<file path="src/rtl/iir_filter_tdm.sv">
// Direct-form-I IIR filter sharing one signed MAC over all b/a taps; y[n] is sampled with out_valid on edge 2*ORDER+3 after accept.
// in_ready is low while a sample is in flight (the source holds the sample); optional sticky ovf_flag port when IIR_OVF_FLAG_EN is defined.
module iir_filter_tdm #(
    parameter int DATA_W    = 24,
    parameter int COEF_W    = 24,
    parameter int FRAC_BITS = 22,
    parameter int ORDER     = 11,
    parameter int ACC_W     = 56
) (
    input  logic                         clk,
    input  logic                         reset,
    input  logic                         in_valid,
    input  logic signed [DATA_W-1:0]     in_data,
    output logic                         in_ready,
    input  logic                         coef_we,
    input  logic                         coef_sel,
    input  logic [$clog2(ORDER+1)-1:0]   coef_addr,
    input  logic signed [COEF_W-1:0]     coef_wdata,
    output logic                         out_valid,
    output logic signed [DATA_W-1:0]     out_data
`ifdef IIR_OVF_FLAG_EN
    ,
    output logic                         ovf_flag
`endif
);
    localparam int ADDR_W = $clog2(ORDER + 1);
    localparam int CNT_W  = $clog2(2 * ORDER + 1);
    localparam int PROD_W = DATA_W + COEF_W;

    localparam logic [CNT_W-1:0]         ORD_C    = CNT_W'(ORDER);
    localparam logic [CNT_W-1:0]         LAST_C   = CNT_W'(2 * ORDER);
    localparam logic [ADDR_W-1:0]        ADDR_MAX = ADDR_W'(ORDER);
    localparam logic signed [COEF_W-1:0] B0_RST   = COEF_W'(1) << FRAC_BITS;
    localparam logic signed [ACC_W-1:0]  HALF     = ACC_W'(1) << (FRAC_BITS - 1);
    localparam logic signed [DATA_W-1:0] D_MAX    = {1'b0, {(DATA_W-1){1'b1}}};
    localparam logic signed [DATA_W-1:0] D_MIN    = {1'b1, {(DATA_W-1){1'b0}}};
    localparam logic signed [ACC_W-1:0]  SAT_MAX  = ACC_W'(D_MAX);
    localparam logic signed [ACC_W-1:0]  SAT_MIN  = ACC_W'(D_MIN);

    typedef enum logic [1:0] {S_IDLE, S_MAC, S_ROUND, S_OUT} state_t;

    state_t                   state_q, state_d;
    logic [CNT_W-1:0]         k_q, k_d;
    logic signed [ACC_W-1:0]  acc_q, acc_d;
    logic signed [DATA_W-1:0] x_q [0:ORDER];
    logic signed [DATA_W-1:0] y_q [0:ORDER-1];
    logic signed [COEF_W-1:0] b_q [0:ORDER];
    logic signed [COEF_W-1:0] a_q [0:ORDER];
    logic                     out_valid_q;
    logic signed [DATA_W-1:0] out_data_q;

    logic                     use_a;
    logic [ADDR_W-1:0]        tap_b, tap_a;
    logic signed [DATA_W-1:0] mul_x;
    logic signed [COEF_W-1:0] mul_c;
    logic signed [PROD_W-1:0] prod;
    logic signed [ACC_W-1:0]  prod_ext, rnd_sum, r_full;
    logic                     clip_hi, clip_lo;
    logic signed [DATA_W-1:0] sat_val;
    logic                     accept, coef_ok;

    // Taps 0..ORDER walk the b/x bank, ORDER+1..2*ORDER walk the a/y bank.
    always_comb begin
        use_a    = (k_q > ORD_C);
        tap_b    = ADDR_W'(k_q);
        tap_a    = ADDR_W'(k_q - ORD_C);
        mul_x    = use_a ? y_q[tap_a - ADDR_W'(1)] : x_q[tap_b];
        mul_c    = use_a ? a_q[tap_a] : b_q[tap_b];
        prod     = PROD_W'(mul_x) * PROD_W'(mul_c);
        prod_ext = {{(ACC_W-PROD_W){prod[PROD_W-1]}}, prod};
        rnd_sum  = acc_q + HALF;
        r_full   = rnd_sum >>> FRAC_BITS;
        clip_hi  = (r_full > SAT_MAX);
        clip_lo  = (r_full < SAT_MIN);
        sat_val  = clip_hi ? D_MAX : (clip_lo ? D_MIN : DATA_W'(r_full));
    end

    // The result registers at the end of ROUND, so out_valid is seen during OUT,
    // where the next sample may already be accepted.
    always_comb begin
        state_d  = state_q;
        k_d      = k_q;
        acc_d    = acc_q;
        in_ready = (state_q == S_IDLE) || (state_q == S_OUT);
        accept   = in_valid && in_ready;
        coef_ok  = coef_we && in_ready && (coef_addr <= ADDR_MAX) &&
                   !(coef_sel && (coef_addr == '0));
        case (state_q)
            S_IDLE, S_OUT: begin
                state_d = S_IDLE;
                if (accept) begin
                    state_d = S_MAC;
                    acc_d   = '0;
                    k_d     = '0;
                end
            end
            S_MAC: begin
                acc_d = use_a ? (acc_q - prod_ext) : (acc_q + prod_ext);
                if (k_q == LAST_C) begin
                    state_d = S_ROUND;
                end else begin
                    k_d = k_q + CNT_W'(1);
                end
            end
            S_ROUND: state_d = S_OUT;
            default: state_d = S_IDLE;
        endcase
    end

    always_ff @(posedge clk) begin
        if (reset) begin
            state_q     <= S_IDLE;
            k_q         <= '0;
            acc_q       <= '0;
            out_valid_q <= 1'b0;
            out_data_q  <= '0;
            for (int i = 0; i <= ORDER; i++) begin
                x_q[i] <= '0;
                b_q[i] <= (i == 0) ? B0_RST : '0;
                a_q[i] <= '0;
            end
            for (int i = 0; i < ORDER; i++) begin
                y_q[i] <= '0;
            end
        end else begin
            state_q     <= state_d;
            k_q         <= k_d;
            acc_q       <= acc_d;
            out_valid_q <= (state_q == S_ROUND);
            if (accept) begin
                x_q[0] <= in_data;
                for (int i = 1; i <= ORDER; i++) begin
                    x_q[i] <= x_q[i-1];
                end
            end
            if (state_q == S_ROUND) begin
                out_data_q <= sat_val;
                y_q[0]     <= sat_val;
                for (int i = 1; i < ORDER; i++) begin
                    y_q[i] <= y_q[i-1];
                end
            end
            if (coef_ok) begin
                if (coef_sel) begin
                    a_q[coef_addr] <= coef_wdata;
                end else begin
                    b_q[coef_addr] <= coef_wdata;
                end
            end
        end
    end

    assign out_valid = out_valid_q;
    assign out_data  = out_data_q;

`ifdef IIR_OVF_FLAG_EN
    logic ovf_q;

    always_ff @(posedge clk) begin
        if (reset) begin
            ovf_q <= 1'b0;
        end else if ((state_q == S_ROUND) && (clip_hi || clip_lo)) begin
            ovf_q <= 1'b1;
        end
    end

    assign ovf_flag = ovf_q;
`endif

endmodule
</file>
<file path="config.mk">
export PLATFORM = asap7
export DESIGN_NAME = iir_filter_tdm
export DESIGN_NICKNAME = d
export VERILOG_FILES = /design/src/rtl/iir_filter_tdm.sv
export SDC_FILE = /design/constraint.sdc
export NUM_CORES = 2
export LEC_CHECK = 0
export BUFFER_PORTS_ARGS = -buffer_cell BUFx2_ASAP7_75t_R
export CORE_MARGIN = 2
export CORE_UTILIZATION = 55
export CORNER = BC
export DETAILED_ROUTE_END_ITERATION = 6
export PLACE_DENSITY = 0.87
export SYNTH_ARGS = -nofsm -noshare
export SYNTH_HDL_FRONTEND = slang
export SYNTH_SLANG_ARGS = --single-unit
</file>
<file path="constraint.sdc">
# times in ps, capacitances in fF
create_clock -name clk -period 1390 [get_ports clk]
set_input_delay 139 -clock clk [delete_from_list [all_inputs] [get_ports clk]]
set_output_delay 139 -clock clk [all_outputs]
set_load 10 [all_outputs]
</file>
=== Yosys cells after proc, flatten, opt, wreduce, memory -nomap -nowiden ===
Memory sizes are Yosys's and may differ from the RTL's. A register that Yosys moved wholly into a read port is not among the register bits.
Cells that the tools add are included.

* Eq/ne operators: 7
* Bitwise gates (word level): 23
* $add $sub $neg: 6
* Multipliers: 1
* Magnitude comparators: 4
* Multiplexer cells: 62
* Reductions and logical operators: 15

{| class="wikitable"
|+ Operator list
! cell !! count
|-
| $mux 24 || 29
|-
| $mux 56 || 2
|-
| $pmux 56 s2 || 1
|-
| $add 56x23->56 const B || 1
|-
| $add 56x48->56 || 1
|-
| $sub 56x48->56 || 1
|-
| $mul 24x24->48 || 1
|-
| $reduce_or 24->1 || 2
|-
| $gt 34x24->1 const B || 1
|-
| $lt 34x24->1 const B || 1
|-
| $mux 4 || 6
|-
| $or 1x1->1 || 23
|-
| $mux 1 || 19
|-
| $mux 5 || 2
|-
| $pmux 5 s2 || 1
|-
| $ne 2x2->1 const B || 3
|-
| $pmux 2 s3 || 1
|-
| $add 5x1->5 const B || 1
|-
| $eq 5x5->1 const B || 1
|-
| $gt 5x4->1 const B || 1
|-
| $logic_and 1x1->1 || 5
|-
| $eq 2x2->1 const B || 2
|-
| $le 4x4->1 const B || 1
|-
| $logic_not 4->1 || 1
|-
| 11 further kinds || 11
|}

* Bits of input ports: 57
* Memory bits (writable): 1128
* Output and inout port bits: 26
* Register bits after elaboration: 88
* Memories kept: 4
* Logic and storage cells: 127

{| class="wikitable"
|+ Memory list
! memory !! words !! bits a word !! read ports !! clocked after Yosys merged registers in !! write ports !! RTL line !! RTL
|-
| a_q || 12 || 24 || 1 || 0 || 12 || 48 || <nowiki>logic signed [COEF_W-1:0] a_q [0:ORDER];</nowiki>
|-
| b_q || 12 || 24 || 1 || 1 || 12 || 47 || <nowiki>logic signed [COEF_W-1:0] b_q [0:ORDER];</nowiki>
|-
| x_q || 12 || 24 || 12 || 1 || 12 || 45 || <nowiki>logic signed [DATA_W-1:0] x_q [0:ORDER];</nowiki>
|-
| y_q || 11 || 24 || 11 || 0 || 11 || 46 || <nowiki>logic signed [DATA_W-1:0] y_q [0:ORDER-1];</nowiki>
|}

=== Logic depth before layout (Yosys ltp) ===
* Word-level depth: 10
* Mapped depth: 57
* Depth with buffers taken out: 45

=== Least setup slack after synthesis ===
OpenSTA, ideal clock, no wires.

* Path kind: register to register
* Start: register k_q[1]
* End: register acc_q[48]
* Library setup time: 15.2 ps
* Slack: 11.4 ps
* Period minus slack after synthesis: 1378.6 ps
* Data arrival time: 1363.5 ps
* Required time: 1374.8 ps
* Stages on the path, launching flop included: 56
* Path buffers: 17
* Cell sequence: DFFHQNx1 BUFx6f BUFx4f BUFx3 BUFx2 BUFx2 BUFx2 BUFx2 BUFx2 BUFx2 BUFx2 BUFx2 BUFx2 BUFx2 BUFx2 NAND2x1 OA211x2 OA211x2 [... 20 more ...] INVx1 OA211x2 OA211x2 BUFx3 AND2x2 AND5x1 AND5x1 AND5x1 AO21x1 XOR2x2 XNOR2x2 OR3x1 OR4x1 AND3x1 OA21x2 XNOR2x2 AND3x1 OA31x2

* Cells in the longest elaborated chain, start to end: 8
* Elaborated cells between the ends (all ways): 12
* Classes of those cells: add/sub (4); mul (1); order compare (1); mux (4); memory (2)

{| class="wikitable"
|+ Ends and longest elaborated chain
! element !! RTL line !! RTL
|-
| start: declaration || 43 || <nowiki>logic [CNT_W-1:0] k_q, k_d;</nowiki>
|-
| start signal: assignment || 127 || <nowiki>k_q <= k_d;</nowiki>
|-
| $sub 4x4->4 || 66 || <nowiki>tap_a = ADDR_W'(k_q - ORD_C);</nowiki>
|-
| $sub 4x1->4 || 67 || <nowiki>mul_x = use_a ? y_q[tap_a - ADDR_W'(1)] : x_q[tap_b];</nowiki>
|-
| $mem_v2 11x24 || - ||
|-
| $mux 24 || 67 ||
|-
| $mul 24x24->48 || 69 || <nowiki>prod = PROD_W'(mul_x) * PROD_W'(mul_c);</nowiki>
|-
| $add 56x48->56 or $sub 56x48->56 (tied branches) || 98 || <nowiki>acc_d = use_a ? (acc_q - prod_ext) : (acc_q + prod_ext);</nowiki>
|-
| $mux 56 * || 98 ||
|-
| $pmux 56 s2 * || 88 || <nowiki>case (state_q)</nowiki>
|-
| end signal: assignment || 114 || <nowiki>acc_q <= '0;</nowiki>
|-
| end signal: assignment || 128 || <nowiki>acc_q <= acc_d;</nowiki>
|-
| end: declaration || 44 || <nowiki>logic signed [ACC_W-1:0] acc_q, acc_d;</nowiki>
|}

Every way passes the cells marked *; elsewhere a longest branch is shown, timed or not.
A chain may end at the register's enable or synchronous reset.

==> flow_summary.json <==
{
  "status": "finished with violations",
  "violations": "slew limit, setup timing",
  "share_comb_of_total_power_pct": 53.5,
  "m4_usage_pct": 3.52,
  "cts_hold_buffers": 0,
  "cp-end-kind": "register",
  "cts-root-buf": "BUFx16f",
  "die_x_um": 51.1,
  "grt_pass1_vias": 79330,
  "cts_setup_buffers": 0,
  "num_rows": 173,
  "syn2layout_area_growth_pct": 0.586,
  "grt_max_degree": 129,
  "die_area_um2": 2610,
  "initialDrtViolationCount": 2514,
  "place.gp.congestion": 0.615,
  "core_um2": 2190,
  "critPathBufInv": 2,
  "dpl.hpwl_mm": 19.2,
  "hp-class": "register to register",
  "fin_area_um2": 1230,
  "initial_core_util_pct": 55.6,
  "place_inst": 9772,
  "crit_slowest_cell": "OA211x2",
  "pre_cts_ws_ps": 82.3,
  "grt_pass1_wl_mm": 42.2,
  "yosys-top-cells-area": "DFFHQNx1, FAx1, INVx1",
  "finClkSkew_ps": 17.1,
  "instances_no_fill": 9884,
  "p_per_area_nw_per_um2": 4610,
  "fin_ws_ps": -40.3,
  "crit_family": "compound AO/OA/AOI/OAI gates",
  "io_buffers": 82,
  "wl_mm": 27.5,
  "clock_latency_ps": 94,
  "grt_use_m2_pct": 26.8,
  "synth.yosys.seq_area_share_pct": 28.6,
  "start_kind": "register",
  "wl_per_cell_um": 2.78,
  "m3_usage_pct": 26.6,
  "syn_nets": 10542,
  "rsz0062_at_grt": "false",
  "fin_nets": 10012,
  "routed-via-count": 86432,
  "maxCapViolations": 0,
  "cts_sinks": 1196,
  "yosysTopAreaCellShare_pct": 28.6,
  "clock.fmax_mhz": 699,
  "cts_made_buffers": 60,
  "p_sw_share_pct": 40.8,
  "whs_ps": 27.5,
  "syn_area_um2": 1220,
  "ys_types": 57,
  "p_seq_share_pct": 25.8,
  "syn_inst": 9932,
  "async_reset_ff_share_pct": 0,
  "clkPwrFrac_pct": 20.7,
  "n_antenna_cell": 0,
  "grt_overflow": 0,
  "cts_tree": "built",
  "final_common_cell": "INVx1",
  "synth_top_area_cell": "DFFHQNx1",
  "ios": 83,
  "net-switching-power_mw": 2.31,
  "min_period_ps": 1430,
  "place_area_um2": 1190,
  "synth_area_per_cell_um2": 0.123,
  "yosysWarnings": 12,
  "tightest_slew_ps": 369,
  "worst-setup-path-type": "register to register",
  "irDropWorstVdd_mv": 3.10,
  "cp_slowest_stage_delay_ps": 99,
  "period_share_pct": 103,
  "setup_viol": 11,
  "required_ps": 1469,
  "crit_arrival_ps": 1509,
  "ys_dominant_reg_cell": "DFFHQNx1",
  "p_int_mw": 3.34,
  "clk_transition_reported_paths_ps": 15,
  "ant_nets": 0,
  "cts_buffer_depth": 3,
  "maxSlewViolCount": 102,
  "p_leak_nw": 868,
  "htree_levels": 2,
  "drive_gt1_share_pct": 27.0,
  "mostFrequentLayoutCells": "INVx1, DFFHQNx1, AO21x1",
  "crit_fanout": 117,
  "grt-busiest-layer": "M2",
  "die_y_um": 51.1,
  "cts_resized": 0,
  "drc": 0,
  "finalHoldViolCount": 0,
  "slew_headroom_pct": -15.4,
  "via_per_inst": 8.74,
  "ys_seq_elements": 1196,
  "grtUsageTotal_pct": 12.3,
  "drtPass1Iterations": 5
}
[cell families after synthesis]
family,synth area share (%)
AND/OR/NAND/NOR,17.2
buffers and inverters,10.7
adder cells (fa/ha/maj),10.3
AO/OA/AOI/OAI,27.9
XOR/XNOR,5.20
flip-flops,28.6
[metal layers]
layer	wire [um]	vias to the layer above
M7	5	-
M6	16	4
M5	939	16
M4	4320	606
M3	14200	7308
M2	8090	47717
M1	-	30781
[cell type report]
type	instances	area (um2)
inverters	1623	71.1
clock inverters	28	4.67
fillers	9518	968
flip-flops and latches	1196	349
clock buffers	83	30.0
well taps	433	12.6
multi-input cells	6319	740
repair buffers	202	18.7
[synthesized netlist by cell type, drive strengths merged, types with 21 or more instances]
master,count
AND4,46
AOI21,73
AND2,587
OA211,395
OAI22,405
NOR2,252
AO32,160
OA21,545
OR3,361
AO22,152
BUF,794
OR5,22
FA,553
INV,1623
MAJ,101
XOR2,123
AO21,659
AO221,76
OR2,116
OR4,45
AND3,181
NAND3,21
DFFHQN,1196
OA31,24
NAND2,655
OAI21,368
XNOR2,272
[worst register-to-register path: cells and delay by family, from the launching register on]
family / cells / stage delay, ps
DFF: 1 / 59
and+or+nand+nor: 13 / 456
adders and majority gates: 4 / 280
xor gates and xnor gates: 1 / 38
AOI/OAI and AO/OA: 16 / 550
buffers and inverters: 2 / 40
[flip-flops by register name, summed over array words and instances (netlist names), named ones only]
signal,cells
b_q,288
x_q,288
a_q,264
acc_q,56
k_q,5
y_q,264
out_data,24
state_q,2
out_valid,1
[metrics by stage]
stage,power [mW],TNS (ps),utilization [%]
3_3_place_gp,4.45,0,54.3
4_1_cts,5.62,0,55.9
2_1_floorplan,4.24,0,-
3_5_place_dp,4.49,0,54.3
6_report,5.65,-194,55.9
5_1_grt,5.78,0,55.9
[worst paths after layout]
check / endpoint / cells after the start / startpoint / slack (ps)
worst max-delay path: acc_q[55] / 36 / register / -40
worst max register to register: acc_q[55] / 36 / register / -40
worst min-delay path: x_q[1][23] / 1 / x_q[0][23] / 27
worst min register to register: x_q[1][23] / 1 / x_q[0][23] / 27
[power groups by stage]
stage	logic [mW]	registers, mW	clock network, mW
global placement	2.94	1.51	0
detailed placement	2.98	1.51	0
global route	3.12	1.46	1.20
floorplan	2.77	1.47	0
CTS	2.99	1.46	1.17
finish	3.02	1.46	1.17
No activity file was read; power rests on OpenSTA's default activity.
